`config.mk`:
```
export PLATFORM = ihp-sg13g2
export DESIGN_NAME = riscv_icache_refill_fsm
export DESIGN_NICKNAME = d
export VERILOG_FILES = /design/src/rtl/riscv_icache_refill_fsm.sv
export SDC_FILE = /design/constraint.sdc
export NUM_CORES = 1
export LEC_CHECK = 0
export BUFFER_PORTS_ARGS = -buffer_cell sg13g2_buf_2
export CORE_MARGIN = 35
export CORE_UTILIZATION = 30
export CTS_BUF_LIST = sg13g2_buf_4
export CTS_CLUSTER_SIZE = 7
export DETAILED_ROUTE_END_ITERATION = 8
export PLACE_DENSITY = 0.55
export SYNTH_ARGS = -nofsm -noshare
export SYNTH_HDL_FRONTEND = slang
export SYNTH_SLANG_ARGS = --single-unit
```
`constraint.sdc`:
```
create_clock -name clk -period 1.6 [get_ports clk]
set_input_delay 0.24 -clock clk [delete_from_list [all_inputs] [get_ports clk]]
set_output_delay 0.24 -clock clk [all_outputs]
set_load 0.005 [all_outputs]
```
`src/rtl/riscv_icache_refill_fsm.sv`:
```
// rtl/riscv_icache_refill_fsm.sv - instruction cache miss/refill controller
// Writer side of the icache tag array: stalls fetch on a miss, refills block(s) from DRAM.
module riscv_icache_refill_fsm #(
   parameter int IDX   = 12,
   parameter int TAG   = 9,
   parameter int BEATS = 4
) (
   input  logic                       clk,
   input  logic                       rst,
   input  logic                       fetch_req,
   input  logic                       missalign,
   input  logic [IDX-1:0]             index,
   input  logic [TAG-1:0]             tag_in,
   input  logic [IDX-1:0]             index_missallign,
   input  logic [TAG-1:0]             tag_missalign,
   input  logic                       hit,
   input  logic                       hit_missalign,
   output logic                       stall,
   output logic                       mem_req,
   output logic [TAG+IDX-1:0]         mem_addr,
   input  logic                       mem_ack,
   input  logic                       mem_rvalid,
   output logic                       data_we,
   output logic                       data_we_align,
   output logic [$clog2(BEATS)-1:0]   beat_sel,
   output logic                       replace_tag,
   output logic                       valid_in,
   output logic                       replace_tag_align,
   output logic                       valid_in_align
);

   localparam int BW = $clog2(BEATS);
   localparam logic [BW-1:0] LAST_BEAT = BW'(BEATS - 1);

   typedef enum logic [2:0] {IDLE, REQ, FILL, REQ_A, FILL_A} state_t;

   state_t               state, state_nx;
   logic [BW-1:0]        cnt, cnt_nx;
   logic [TAG+IDX-1:0]   p_addr, a_addr;
   logic                 pend_a;
   logic                 need_p, need_a, latch;

   assign need_p = fetch_req & ~hit;
   assign need_a = fetch_req & missalign & ~hit_missalign;

   always_ff @(posedge clk or posedge rst) begin
      if (rst) begin
         state  <= IDLE;
         cnt    <= '0;
         p_addr <= '0;
         a_addr <= '0;
         pend_a <= 1'b0;
      end else begin
         state <= state_nx;
         cnt   <= cnt_nx;
         if (latch) begin
            p_addr <= {tag_in, index};
            a_addr <= {tag_missalign, index_missallign};
            pend_a <= need_a;
         end
      end
   end

   always_comb begin
      state_nx          = state;
      cnt_nx            = cnt;
      latch             = 1'b0;
      stall             = 1'b1;
      mem_req           = 1'b0;
      mem_addr          = '0;
      data_we           = 1'b0;
      data_we_align     = 1'b0;
      beat_sel          = '0;
      replace_tag       = 1'b0;
      valid_in          = 1'b0;
      replace_tag_align = 1'b0;
      valid_in_align    = 1'b0;
      case (state)
         IDLE: begin
            // Lookup is masked while rst is held so every output reads 0 in reset.
            stall = (need_p | need_a) & ~rst;
            latch = stall;
            if (stall) state_nx = need_p ? REQ : REQ_A;
         end
         REQ, REQ_A: begin
            mem_req  = 1'b1;
            mem_addr = (state == REQ) ? p_addr : a_addr;
            if (mem_ack) begin
               state_nx = (state == REQ) ? FILL : FILL_A;
               cnt_nx   = '0;
            end
         end
         FILL, FILL_A: begin
            beat_sel = cnt;
            if (mem_rvalid) begin
               data_we       = (state == FILL);
               data_we_align = (state == FILL_A);
               cnt_nx        = cnt + BW'(1);
               if (cnt == LAST_BEAT) begin
                  if (state == FILL) begin
                     replace_tag = 1'b1;
                     valid_in    = 1'b1;
                     state_nx    = pend_a ? REQ_A : IDLE;
                  end else begin
                     replace_tag_align = 1'b1;
                     valid_in_align    = 1'b1;
                     state_nx          = IDLE;
                  end
               end
            end
         end
         default: state_nx = IDLE;
      endcase
   end

endmodule

```
`ihp-sg13g2_excerpts/config.mk`:
```
# Excerpt of ihp-sg13g2/config.mk
# A value set with ?= is a default, which the design's own settings replace.
export DONT_USE_CELLS += \
sg13g2_lgcp_1 \
sg13g2_sighold \
sg13g2_slgcp_1 \
sg13g2_dfrbp_2
export MIN_ROUTING_LAYER    ?= Metal2
export MAX_ROUTING_LAYER    ?= Metal5
```
`ihp-sg13g2_excerpts/tech.lef`:
```
# Excerpt of ihp-sg13g2/lef/sg13g2_tech.lef
LAYER Metal2
  TYPE ROUTING ;
  DIRECTION VERTICAL ;
  PITCH 0.48 ;
  WIDTH 0.20 ;
END Metal2
LAYER Metal3
  TYPE ROUTING ;
  DIRECTION HORIZONTAL ;
  PITCH 0.42 ;
  WIDTH 0.20 ;
END Metal3
LAYER Metal4
  TYPE ROUTING ;
  DIRECTION VERTICAL ;
  PITCH 0.48 ;
  WIDTH 0.20 ;
END Metal4
LAYER Metal5
  TYPE ROUTING ;
  DIRECTION HORIZONTAL ;
  PITCH 0.42 ;
  WIDTH 0.20 ;
END Metal5
# Excerpt of ihp-sg13g2/lef/sg13g2_stdcell.lef
SITE CoreSite
  CLASS CORE ;
  SIZE 0.48 BY 3.78 ;
END CoreSite
```
`ihp-sg13g2_excerpts/setRC.tcl`:
```
# Excerpt of ihp-sg13g2/setRC.tcl
# kohm/um and pF/um, for estimates until the routed wires are extracted.
set_layer_rc -layer Metal2 -resistance 2.53519E-03 -capacitance 1.69121E-04
set_layer_rc -layer Metal3 -resistance 1.54329E-03 -capacitance 1.82832E-04
set_layer_rc -layer Metal4 -resistance 6.31424E-04 -capacitance 1.66454E-04
set_layer_rc -layer Metal5 -resistance 6.84051E-04 -capacitance 8.57431E-05
set_wire_rc -signal -resistance 2.07259E-03 -capacitance 1.73072E-04
set_wire_rc -clock -resistance 2.48603E-03 -capacitance 1.44812E-04
```
`ihp-sg13g2_excerpts/cells.lib`:
```
/* Excerpt of the cell library that the flow read, with its values unchanged. It holds, for a
   selection of cell families, the type with the most total area after synthesis of run 1. Some
   cells of the worst setup path after synthesis of run 1 are included. Some of that path's arcs
   have their delay table, with only the index points near the path's slews and loads. Other cells,
   attributes and tables are omitted. */
/* ihp-sg13g2/lib/sg13g2_stdcell_typ_1p20V_25C.lib */
library (sg13g2_stdcell_typ_1p20V_25C) {
  delay_model : table_lookup;
  capacitive_load_unit (1,pf);
  leakage_power_unit : "1pW";
  time_unit : "1ns";
  voltage_unit : "1V";
  nom_temperature : 25;
  nom_voltage : 1.2;
  operating_conditions (sg13g2_stdcell_typ_1p20V_25C) {
    process : 1;
    temperature : 25;
    voltage : 1.2;
  }
  lu_table_template (TIMING_DELAY_7x7ds1) {
    variable_1 : input_net_transition;
    variable_2 : total_output_net_capacitance;
  }
  cell (sg13g2_a21oi_1) {
    area : 9.072;
    cell_leakage_power : 114.477;
    pin (Y) {
      direction : "output";
      function : "!((A1*A2)+B1)";
    }
    pin (A1) {
      direction : "input";
      capacitance : 0.00301392;
    }
    pin (A2) {
      direction : "input";
      capacitance : 0.00304949;
    }
    pin (B1) {
      direction : "input";
      capacitance : 0.00287829;
    }
  }
  cell (sg13g2_buf_1) {
    area : 7.2576;
    pin (X) {
      direction : "output";
      function : "A";
      timing () {
        related_pin : "A";
        timing_sense : positive_unate;
        timing_type : combinational;
        cell_fall (TIMING_DELAY_7x7ds1) {
          index_1 ("0.0186, 0.0966");
          index_2 ("0.0234, 0.039");
          values ( \
            "0.107891, 0.142774", \
            "0.142136, 0.177085" \
          );
        }
      }
    }
    pin (A) {
      direction : "input";
      capacitance : 0.00226339;
    }
  }
  cell (sg13g2_buf_2) {
    area : 9.072;
    pin (X) {
      direction : "output";
      function : "A";
      timing () {
        related_pin : "A";
        timing_sense : positive_unate;
        timing_type : combinational;
        cell_rise (TIMING_DELAY_7x7ds1) {
          index_1 ("0.0186, 0.0966, 0.174");
          index_2 ("0.001, 0.0468");
          values ( \
            "0.0560683, 0.126202", \
            "0.0935084, 0.164723", \
            "0.117733, 0.190429" \
          );
        }
      }
    }
    pin (A) {
      direction : "input";
      capacitance : 0.00261926;
    }
  }
  cell (sg13g2_dfrbpq_1) {
    area : 48.9888;
    cell_leakage_power : 510.516;
    pin (Q) {
      direction : "output";
      function : "IQ";
      timing () {
        related_pin : "CLK";
        timing_sense : non_unate;
        timing_type : rising_edge;
        cell_rise (TIMING_DELAY_7x7ds1) {
          index_1 ("0.0186, 0.0966");
          index_2 ("0.001, 0.0234, 0.039");
          values ( \
            "0.156312, 0.221556, 0.264872", \
            "0.193883, 0.259702, 0.303134" \
          );
        }
      }
    }
    pin (CLK) {
      direction : "input";
      capacitance : 0.00276968;
    }
    pin (D) {
      direction : "input";
      capacitance : 0.00141962;
    }
    pin (RESET_B) {
      direction : "input";
      capacitance : 0.00508666;
    }
    ff (IQ,IQN) {
      clear : "RESET_B'";
      clocked_on : "CLK";
      next_state : "D";
    }
  }
  cell (sg13g2_inv_1) {
    area : 5.4432;
    pin (Y) {
      direction : "output";
      function : "!(A)";
      timing () {
        related_pin : "A";
        timing_sense : negative_unate;
        timing_type : combinational;
        cell_fall (TIMING_DELAY_7x7ds1) {
          index_1 ("0.0186, 0.0966");
          index_2 ("0.001, 0.0234");
          values ( \
            "0.0198838, 0.0721482", \
            "0.0396842, 0.11785" \
          );
        }
      }
    }
    pin (A) {
      direction : "input";
      capacitance : 0.00286745;
    }
  }
  cell (sg13g2_mux2_1) {
    area : 18.144;
    cell_leakage_power : 246.339;
    pin (X) {
      direction : "output";
      function : "(!S*A0)+(S*A1)";
    }
    pin (A0) {
      direction : "input";
      capacitance : 0.00278055;
    }
    pin (A1) {
      direction : "input";
      capacitance : 0.00288461;
    }
    pin (S) {
      direction : "input";
      capacitance : 0.00505031;
    }
  }
  cell (sg13g2_nand2_1) {
    area : 7.2576;
    cell_leakage_power : 81.2456;
    pin (Y) {
      direction : "output";
      function : "!(A*B)";
    }
    pin (A) {
      direction : "input";
      capacitance : 0.00288593;
    }
    pin (B) {
      direction : "input";
      capacitance : 0.00297812;
    }
  }
  cell (sg13g2_nor4_1) {
    area : 10.8864;
    pin (Y) {
      direction : "output";
      function : "!(A+B+C+D)";
      timing () {
        related_pin : "C";
        timing_sense : negative_unate;
        timing_type : combinational;
        cell_rise (TIMING_DELAY_7x7ds1) {
          index_1 ("0.0966, 0.174, 0.3294");
          index_2 ("0.001, 0.0234");
          values ( \
            "0.121566, 0.390387", \
            "0.138547, 0.414868", \
            "0.163263, 0.464243" \
          );
        }
      }
    }
    pin (A) {
      direction : "input";
      capacitance : 0.00298675;
    }
    pin (B) {
      direction : "input";
      capacitance : 0.003003;
    }
    pin (C) {
      direction : "input";
      capacitance : 0.00297233;
    }
    pin (D) {
      direction : "input";
      capacitance : 0.00283259;
    }
  }
}
```
After elaboration in Yosys (flattened, before gate mapping) --
Index checks and enable logic that the tools add are counted.
Storage, ports and cells: bits in registers 48, bits of input ports 50, output and inout port bits 31
Cells by class: mux-type cells 30, add/sub/neg operators 1, equality and inequality tests 9, bitwise logic cells 8, reductions and logical operators 6
Operators with widths (number):
- $mux 21 | 2
- $mux 1 | 15
- $mux 3 | 5
- $mux 2 | 6
- $pmux 3 s3 | 1
- $ne 2x2->1 const B | 4
- $eq 3x2->1 const B | 2
- $and 1x1->1 | 4
- $pmux 2 s2 | 1
- $reduce_and 4->1 | 1
- $reduce_or 2->1 | 2
- $eq 3x1->1 const B | 1
- $eq 3x3->1 const B | 1
- $logic_not 3->1 | 1
- $not 1->1 | 3
- $reduce_and 3->1 | 1
- $add 2x1->2 const B | 1
- $eq 2x2->1 const B | 1
- $reduce_bool 2->1 | 1
- $or 1x1->1 | 1

Depth between registers and ports, before layout --
Gate-level depths: netlist of run 1.
word-level depth 6, mapped depth 6

Worst setup path after synthesis of run 1 --
OpenSTA, ideal clock, no wires.
path type reg-to-output, start reg state[1], end out valid_in, arrival time 828 ps, data required time 1360 ps, stages on the path, launching flop included 6, slack 532 ps, cell sequence dfrbpq_1 > buf_2 > inv_1 > buf_1 > nor4_1 > buf_1
Between the ends: cells in the longest elaborated chain, start to end 5
RTL lines:
- start, declared | RTL line 37 | state_t state, state_nx;
- start signal, assigned | RTL line 54 | state <= state_nx;
- $eq 3x2->1
- $mux 1 (3 in a row)
- $mux 1 (*)
- end, declared | RTL line 27 | output logic valid_in,
Every way passes the cells marked *; elsewhere a longest branch is shown, timed or not.

Worst setup path after layout of run 1 --
start reg state[1], end out mem_addr[5]
Between the ends: cells in the longest elaborated chain, start to end 3
RTL lines:
- $eq 3x1->1 / $eq 3x2->1 (equally long branches) | RTL line 78, 87
- $mux 21 / $reduce_or 2->1 (equally long branches) | RTL line 87, 78
- $mux 21 (*) | RTL line 78 | case (state)
- end, declared | RTL line 20 | output logic [TAG+IDX-1:0] mem_addr,
Marked as above.

Use of the excerpt's cells after synthesis of run 1 --
Cells by type:
- dfrbpq_1 | number 48, total area 2351.5 sq um
- mux2_1 | number 43, total area 780.2 sq um
- nand2_1 | number 46, total area 333.8 sq um
- a21oi_1 | number 24, total area 217.7 sq um
- buf_1 | number 9, total area 65.3 sq um
- inv_1 | number 5, total area 27.2 sq um
- nor4_1 | number 1, total area 10.9 sq um
- buf_2 | number 1, total area 9.1 sq um
- types not in the excerpt (17) | number 38, total area 544.3 sq um
- total | number 215, total area 4340.0 sq um

Worst setup path after synthesis of run 1, arc by arc --
OpenSTA, ideal clock, no wires.
Start of the path: path type reg-to-output, launch clock arrival 0.0000 ns
Arcs:
- dfrbpq_1 | arc CLK to Q, transitions rise to rise, input slew 0.0000 ns, load 0.0084 pF, arc delay 0.1689 ns
- buf_2 | arc A to X, transitions rise to rise, input slew 0.0456 ns, load 0.0334 pF, arc delay 0.1190 ns
- inv_1 | arc A to Y, transitions rise to fall, input slew 0.0786 ns, load 0.0159 pF, arc delay 0.0831 ns
- buf_1 | arc A to X, transitions fall to fall, input slew 0.0643 ns, load 0.0290 pF, arc delay 0.1405 ns
- nor4_1 | arc C to Y, transitions fall to rise, input slew 0.0968 ns, load 0.0073 pF, arc delay 0.1972 ns
- buf_1 | arc A to X, transitions rise to rise, input slew 0.1920 ns, load 0.0050 pF, arc delay 0.1192 ns
End of the path: arrival time 0.8279 ns, data required time 1.3600 ns, slack 0.5321 ns

==> flow_summary.json, run 1 <==
{
  "antenna_left": 0,
  "antenna_cells": 0,
  "finalCritPeriodShare_pct": 90.7,
  "rows": 31,
  "muxShareOfSynthArea_pct": 18.0,
  "cp-start-kind": "register",
  "vias": 1742,
  "crit_fanout": 8,
  "initial_utilization_pct": 30.9,
  "hold_class": "in2reg",
  "grt-ovfl-total": 0,
  "synth_cells": 215,
  "ys_ff_latch": 48,
  "placed_cells": 313,
  "ys_types": 25,
  "grt_usage_pct": 3.82,
  "grt_first_pass_wirelength_microns": 14900,
  "crit_type": "reg2out",
  "cp.arrival_ns": 1.21,
  "grt_max_degree": 9,
  "ys_seq_area_share_pct": 54.2,
  "post_synth_most_frequent_cells": "dfrbpq_1, nand2_1, mux2_1, a21oi_1, buf_1",
  "clk_pin_slew_worst_paths_ns": 0.05,
  "postPlaceCellArea_sq_um": 5060,
  "numCtsBuffers": 9,
  "drt_iter0_markers": 59,
  "rrSetupSlack_ns": 0.48,
  "status": "finished, final reports clean",
  "crit_path_end_kind": "output pin",
  "cts_hold_buf": 0,
  "die_x_microns": 190,
  "wire_per_inst_microns": 31.5,
  "synthSimpleGateAreaFrac_pct": 13.7,
  "cts_setup_buffers": 0,
  "skew_ns": 0.00621,
  "hold_viol_final": 0,
  "drt_wl_total_microns": 10100,
  "core_area_sq_um": 14100,
  "synth_top_cell_by_area": "dfrbpq_1",
  "hold_depth": 2,
  "chipHeight_microns": 190,
  "hpwl_microns": 8480,
  "reg2reg_depth": 5,
  "viasPerCell": 5.41,
  "grt_pass1_vias": 1970,
  "slew_violations": 0,
  "power_density_nw_per_um2": 831,
  "hold_ws_ns": 0.197,
  "synth_area_leaders": "dfrbpq_1, mux2_1, nand2_1, a21oi_1, buf_16",
  "first_pass_iters": 4,
  "cts_tree": "built",
  "fillers": 901,
  "io_pins": 81,
  "cts-resized-gates": 0,
  "syn_area_sq_um": 4340,
  "nets": 374,
  "area_delta_synth_final_pct": 19.5,
  "timing.setup.tns_ns": 0,
  "synth_comb_area_leader": "multiplexers",
  "cts_sinks": 48,
  "power.leakage_uw": 0.582,
  "drc_errors": 0,
  "synth_compound_area_share_pct": 6.31,
  "synth_xor_area_share_pct": 1.00,
  "fin_crit_ns": 1.45,
  "cts_root_buf": "buf_4",
  "antenna_found_initial": 0,
  "portBuffers": 80,
  "htreeDepth": 3,
  "avgSynthCellArea_sq_um": 20.2,
  "max_slew_margin_pct": 90.4,
  "ys.flop_type": "dfrbpq_1",
  "drive_gt1_share_pct": 30.1,
  "taps": 0,
  "clk_latency_ns": 0.23,
  "fmax_ghz": 0.689,
  "final_area_sq_um": 5190,
  "die_area_sq_um": 36200,
  "setup_viol": 0,
  "synth_most_common_cell": "dfrbpq_1",
  "clock_path_buffers": 2,
  "ir_worst_vdd_uv": 9310,
  "layout.cells.non_filler": 322,
  "rsz0062_at_grt": "false",
  "tightest_slew_ns": 0.240,
  "drv_fanout": 0,
  "place_congestion": 0.516,
  "ys.warnings.count": 1,
  "cap_violations": 0,
  "cp.required_ns": 1.36,
  "syn-num-nets": 265,
  "yosys.area.top_type_share_pct": 54.2
}
-- power by group --
part	switching [uW]	internal (uW)	total [uW]
combinational	552	660	1210
sequential	220	2420	2640
clock	250	207	457
-- critical path, cell delays in order, from the launching register on --
cell and delay (ns):
dfrbpq_1 0.26, buf_1 0.21, buf_1 0.22, nand2_1 0.08, a21oi_1 0.10, buf_2 0.11
-- placed cells by master, fill, tap and decap left out --
master / count
nor2_2: 2
buf_4: 9
nor2_1: 1
a21oi_1: 24
buf_8: 1
nor2b_1: 2
a221oi_1: 2
xor2_1: 1
dfrbpq_1: 48
nand3b_1: 2
buf_1: 29
nand2b_1: 2
nor4_1: 1
and2_1: 7
inv_1: 5
and3_1: 1
xnor2_1: 2
nand2b_2: 1
buf_2: 83
nor3_1: 1
nor2b_2: 1
mux2_1: 43
nand3_1: 5
o21ai_1: 3
nand2_1: 46
-- registers in the layout, indices dropped and copies added, names as in the netlist --
| name | flops |
|---|---|
| a_addr | 21 |
| cnt | 2 |
| p_addr | 21 |
| pend_a | 1 |
| state | 3 |
-- per-layer routing --
layer   global-route usage, %  wire length [microns]  vias to the layer above
Metal1                      -                      -                      980
Metal2                   9.25                   5460                      758
Metal3                   6.34                   4640                        4
Metal4                      0                     35                        0
Metal5                      0                      0                        -
-- cell families after synthesis --
group | count (synthesis)
AND/OR/NAND/NOR | 72
buffers and inverters | 20
multiplexers | 43
XOR/XNOR | 3
AO/OA/AOI/OAI | 29
flip-flops | 48
-- path summary, 6_finish.rpt --
check	end	from
worst min register to register	p_addr[19]$_DFFE_PP0P_	p_addr[19]$_DFFE_PP0P_
worst min-delay path	p_addr[8]$_DFFE_PP0P_	index[8]
min in group asynchronous	pend_a$_DFFE_PP0P_	rst
max in group asynchronous	p_addr[2]$_DFFE_PP0P_	rst
worst max register to register	a_addr[17]$_DFFE_PP0P_	state[1]$_DFFE_PP0P_
worst max-delay path	mem_addr[5]	state[1]$_DFFE_PP0P_
-- area by class of cell --
class	instances	area, sq um	share of cell area (%)
clock buffer	9	131	2.52
timing repair buffer	113	987	19.0
multi-input combinational	147	1690	32.6
sequential	48	2350	45.3
inverter	5	27.2	0.525
-- metrics by stage --
step	worst slack, ns	total power [uW]	util, %
global route	0.00181	4600	36.9
global placement	0.307	3910	36.0
finish	0.150	4310	36.9
floorplan	0.313	3450	-
detailed placement	0.276	3930	36.0
CTS	0.0860	4390	36.9
No activity file was read; power rests on OpenSTA's default activity.
==> inputs of run 2 (changes only) <==
Settings changed: GPL_TIMING_DRIVEN set to 0.
==> flow_summary.json, run 2 (synthesis results as in run 1) <==
{
  "nets": 376,
  "pre_cts_slack_ns": 0.0638,
  "fin_crit_ns": 1.45,
  "holdPathEnd": "p_addr[20]$_DFFE_PP0P_",
  "rows": 31,
  "crit_fanout": 8,
  "r2r-end": "p_addr[11]$_DFFE_PP0P_",
  "hold_viol_final": 0,
  "tightest_slew_ns": 0.258,
  "cp.arrival_ns": 1.21,
  "power.leakage_uw": 0.574,
  "timing.setup.tns_ns": 0,
  "portBuffers": 80,
  "drt_iter0_markers": 62,
  "clock_path_buffers": 2,
  "max_slew_margin_pct": 89.7,
  "crit_top_cell": "buf_2",
  "hold_path_startpoint": "tag_in[8]",
  "layout.cells.non_filler": 324,
  "grt_pass1_vias": 2028,
  "cpLargestDelayFamily": "buffers and inverters",
  "power_density_nw_per_um2": 832,
  "cp-start-kind": "register",
  "fin_ws_ns": 0.148,
  "area_delta_synth_final_pct": 24.0,
  "cts_sinks": 48,
  "clk_latency_ns": 0.24,
  "grt-ovfl-total": 0,
  "cts_setup_buffers": 0,
  "antenna_cells": 0,
  "hold_depth": 2,
  "viasPerCell": 5.59,
  "grt_usage_pct": 4.15,
  "chipHeight_microns": 190,
  "reg_top3": "a_addr x21, p_addr x21, state x3",
  "crit_path_end_kind": "output pin",
  "cts_tree": "built",
  "htreeDepth": 3,
  "crit_cells": 7,
  "clk_pin_slew_worst_paths_ns": 0.05,
  "core_area_sq_um": 14100,
  "reg2reg_from": "state[2]$_DFFE_PP0P_",
  "drt_wl_total_microns": 11100,
  "antenna_left": 0,
  "numCtsBuffers": 9,
  "drc_errors": 0,
  "layout_common_cells": "buf_2, dfrbpq_1, nand2_1",
  "taps": 0,
  "cpMaxStageDelayCell": "dfrbpq_1",
  "slew_violations": 0,
  "cp.required_ns": 1.36,
  "ir_worst_vdd_uv": 7700,
  "vias": 1812,
  "drive_gt1_share_pct": 33.6,
  "setup.worst_path.start": "state[0]$_DFFE_PP0P_",
  "status": "finished, final reports clean",
  "grt_first_pass_wirelength_microns": 15900,
  "io_pins": 81,
  "die_x_microns": 190,
  "reg2reg_depth": 6,
  "hpwl_microns": 9290,
  "crit_type": "reg2out",
  "crit_chain": "buf_1 > buf_2 > nand2_2 > buf_1 > buf_2 > a21oi_1 > buf_2",
  "skew_ns": 0.00667,
  "placed_cells": 315,
  "hold_class": "in2reg",
  "cap_violations": 0,
  "fmax_ghz": 0.689,
  "drv_fanout": 0,
  "grt_max_degree": 9,
  "die_area_sq_um": 36200,
  "cts_root_buf": "buf_4",
  "slowest_delay_ns": 0.20,
  "rrSetupSlack_ns": 0.33,
  "place_congestion": 0.506,
  "crit_buf_inv": 5,
  "first_pass_iters": 4,
  "fillers": 896,
  "antenna_found_initial": 0,
  "rsz0062_at_grt": "false",
  "finalCritPeriodShare_pct": 90.8,
  "final_util_pct": 38.3,
  "initial_utilization_pct": 30.9,
  "wire_per_inst_microns": 34.2,
  "mostFrequentLayoutCell": "buf_2",
  "setup_viol": 0
}
-- run 2: cell type report --
class	instances	area (sq um)	share of cell area (%)
Buffer	15	272	5.06
Sequential cell	48	2350	43.7
Clock buffer	9	131	2.43
Multi-Input combinational cell	147	1690	31.5
Inverter	5	32.7	0.607
Timing Repair Buffer	100	900	16.7
-- run 2: through the flow --
stage	hold WS [ns]	area (sq um)	power [uW]
finish	0.188	5380	4480
detailed placement	0.310	5210	4030
CTS	0.176	5360	4530
global placement	0.309	5070	3940
global route	0.164	5380	4770
floorplan	0.299	4340	3450
-- run 2: worst max-delay path by stage --
stage	to	slack (ns)
floorplan	a_addr[0]$_DFFE_PP0P_	0.31
global placement	p_addr[1]$_DFFE_PP0P_	-0.20
detailed placement	mem_addr[8]	0.06
CTS	mem_addr[3]	0.02
global route	mem_addr[7]	0.02
finish	mem_addr[18]	0.15
-- run 2: power breakdown --
part / switching [uW] / internal (uW) / total [uW]
combinational: 629 / 748 / 1380
sequential: 205 / 2420 / 2630
clock: 270 / 207 / 478
-- run 2: per-layer routing --
| layer | GRT usage, % | wire length, microns | vias up |
|---|---|---|---|
| Metal1 | - | - | 986 |
| Metal2 | 9.74 | 5840 | 812 |
| Metal3 | 7.10 | 5120 | 14 |
| Metal4 | 0 | 100 | 0 |
| Metal5 | 0 | 0 | - |
-- run 2: what timing repair did --
action | CTS | global route
resized for setup | 8 | 6
hold buffers | 0 | 0
pin swaps | 0 | 0
endpoints found under the hold margin | 0 | 0
setup endpoints to repair | 20 | 18
-- run 2: worst reg2reg max path, stage delays in order, from the launching register on --
cell,delay [ns]
dfrbpq_1,0.27
nor2_2,0.09
nand3_1,0.07
buf_4,0.17
buf_16,0.10
buf_1,0.23
mux2_1,0.22
==> inputs of run 3 (changes only) <==
Clock period 1.6 ns to 1.8 ns, I/O delays scaled along.
==> flow_summary.json, run 3 (synthesis results as in run 1) <==
{
  "fin_crit_ns": 1.61,
  "clock_path_buffers": 2,
  "finalCritPeriodShare_pct": 89.2,
  "rows": 31,
  "crit_fanout": 8,
  "cp.required_ns": 1.53,
  "cts_sinks": 48,
  "crit_buf_inv": 5,
  "drc_errors": 0,
  "wl_metal3_microns": 5110,
  "slowest_delay_ns": 0.21,
  "first_pass_iters": 4,
  "internal-power_uw": 2980,
  "reg_top3": "a_addr x21, p_addr x21, state x3",
  "grt_pass1_vias": 2029,
  "wl_metal2_microns": 5930,
  "cts_root_buf": "buf_4",
  "grt_max_degree": 9,
  "final_util_pct": 38.1,
  "rsz0062_at_grt": "false",
  "area_delta_synth_final_pct": 23.4,
  "wire_per_inst_microns": 34.2,
  "ir_worst_vdd_uv": 6780,
  "cpMaxStageDelayCell": "dfrbpq_1",
  "crit_chain": "buf_2 > buf_1 > buf_1 > buf_2 > nand2_1 > a21oi_1 > buf_2",
  "taps": 0,
  "crit_path_end_kind": "output pin",
  "io_pins": 81,
  "antenna_cells": 0,
  "place_congestion": 0.506,
  "clk_pin_slew_worst_paths_ns": 0.05,
  "crit_top_cell": "buf_2",
  "drt_wl_total_microns": 11100,
  "fillers": 898,
  "cap_violations": 0,
  "tightest_slew_ns": 0.260,
  "die_x_microns": 190,
  "grt-ovfl-total": 0,
  "power_density_nw_per_um2": 738,
  "hold_ws_ns": 0.222,
  "vias": 1809,
  "p_sw_share_pct": 24.7,
  "viasPerCell": 5.58,
  "fmax_ghz": 0.623,
  "antenna_found_initial": 0,
  "power.share.combinational_pct": 30.3,
  "switchingPower_uw": 978,
  "mostFrequentLayoutCell": "buf_2",
  "grt_usage_pct": 4.16,
  "core_area_sq_um": 14100,
  "cpLargestDelayFamily": "buffers and inverters",
  "multi_input_area_sq_um": 1690,
  "hold_viol_final": 0,
  "drv_fanout": 0,
  "slew_violations": 0,
  "metal4_length_microns": 31,
  "portBuffers": 80,
  "numCtsBuffers": 9,
  "top_layer": "Metal4",
  "drive_gt1_share_pct": 32.1,
  "antenna_left": 0,
  "status": "finished, final reports clean",
  "cts_tree": "built",
  "power.leakage_uw": 0.575,
  "max_slew_margin_pct": 89.6,
  "power_frac_clock_pct": 10.6,
  "chipHeight_microns": 190,
  "nets": 376,
  "skew_ns": 0.00517,
  "regArea_sq_um": 2350,
  "crit_type": "reg2out",
  "drt_iter0_markers": 66,
  "htreeDepth": 3,
  "hpwl_microns": 9290,
  "hold_class": "in2reg",
  "initial_utilization_pct": 30.9,
  "grt_first_pass_wirelength_microns": 15900,
  "pwr-share-seq_pct": 59.1,
  "cp.arrival_ns": 1.34,
  "die_area_sq_um": 36200,
  "setup_viol": 0,
  "layout_common_cells": "buf_2, dfrbpq_1, nand2_1",
  "clk_latency_ns": 0.23,
  "cp-start-kind": "register"
}
run 3: routing by layer:
metal   track usage, %  vias to the layer above
Metal1               -                      988
Metal2            9.82                      807
Metal3            7.07                       14
Metal4               0                        0
Metal5               0                        -
run 3: per-stage QoR:
stage	TNS [ns]	cells	instance area [sq um]	total power [uW]	setup WS [ns]
floorplan	0	215	4340	3070	0.483
global placement	-0.723	295	5070	3500	-0.0300
detailed placement	0	315	5210	3580	0.234
CTS	0	324	5350	4010	0.0597
global route	0	324	5360	4210	0.0323
finish	0	324	5360	3950	0.194
run 3: what timing repair did:
action,4_1_cts,5_1_grt
hold buffers,0,0
cloned,0,0
setup endpoints to repair,14,15
resized for setup,2,4
setup buffers,0,0
run 3: power groups by stage:
stage,sequential (uW),clock [uW],combinational (uW)
after floorplan,2300,0,769
final,2340,419,1200
after CTS,2340,438,1230
after global routing,2380,475,1360
after detailed placement,2360,0,1220
after global placement,2360,0,1150
run 3: final cells by class:
cell class / count / area share [%]
Inverter: 5 / 0.610
Buffer: 15 / 5.05
Multi-Input combinational cell: 147 / 31.6
Clock buffer: 9 / 2.44
Timing Repair Buffer: 100 / 16.4
Sequential cell: 48 / 43.9
run 3: final timing paths:
path / startpoint / to / depth (start not counted) / slack (ns)
worst max-delay path: state[1]$_DFFE_PP0P_ / mem_addr[3] / 7 / 0.19
max in group asynchronous: rst / p_addr[0]$_DFFE_PP0P_ / 5 / 0.77
worst min register to register: p_addr[4]$_DFFE_PP0P_ / p_addr[4]$_DFFE_PP0P_ / 1 / 0.32
worst min-delay path: tag_in[8] / p_addr[20]$_DFFE_PP0P_ / 2 / 0.22
worst max register to register: state[2]$_DFFE_PP0P_ / p_addr[11]$_DFFE_PP0P_ / 6 / 0.54
min in group asynchronous: rst / state[1]$_DFFE_PP0P_ / 3 / 0.42
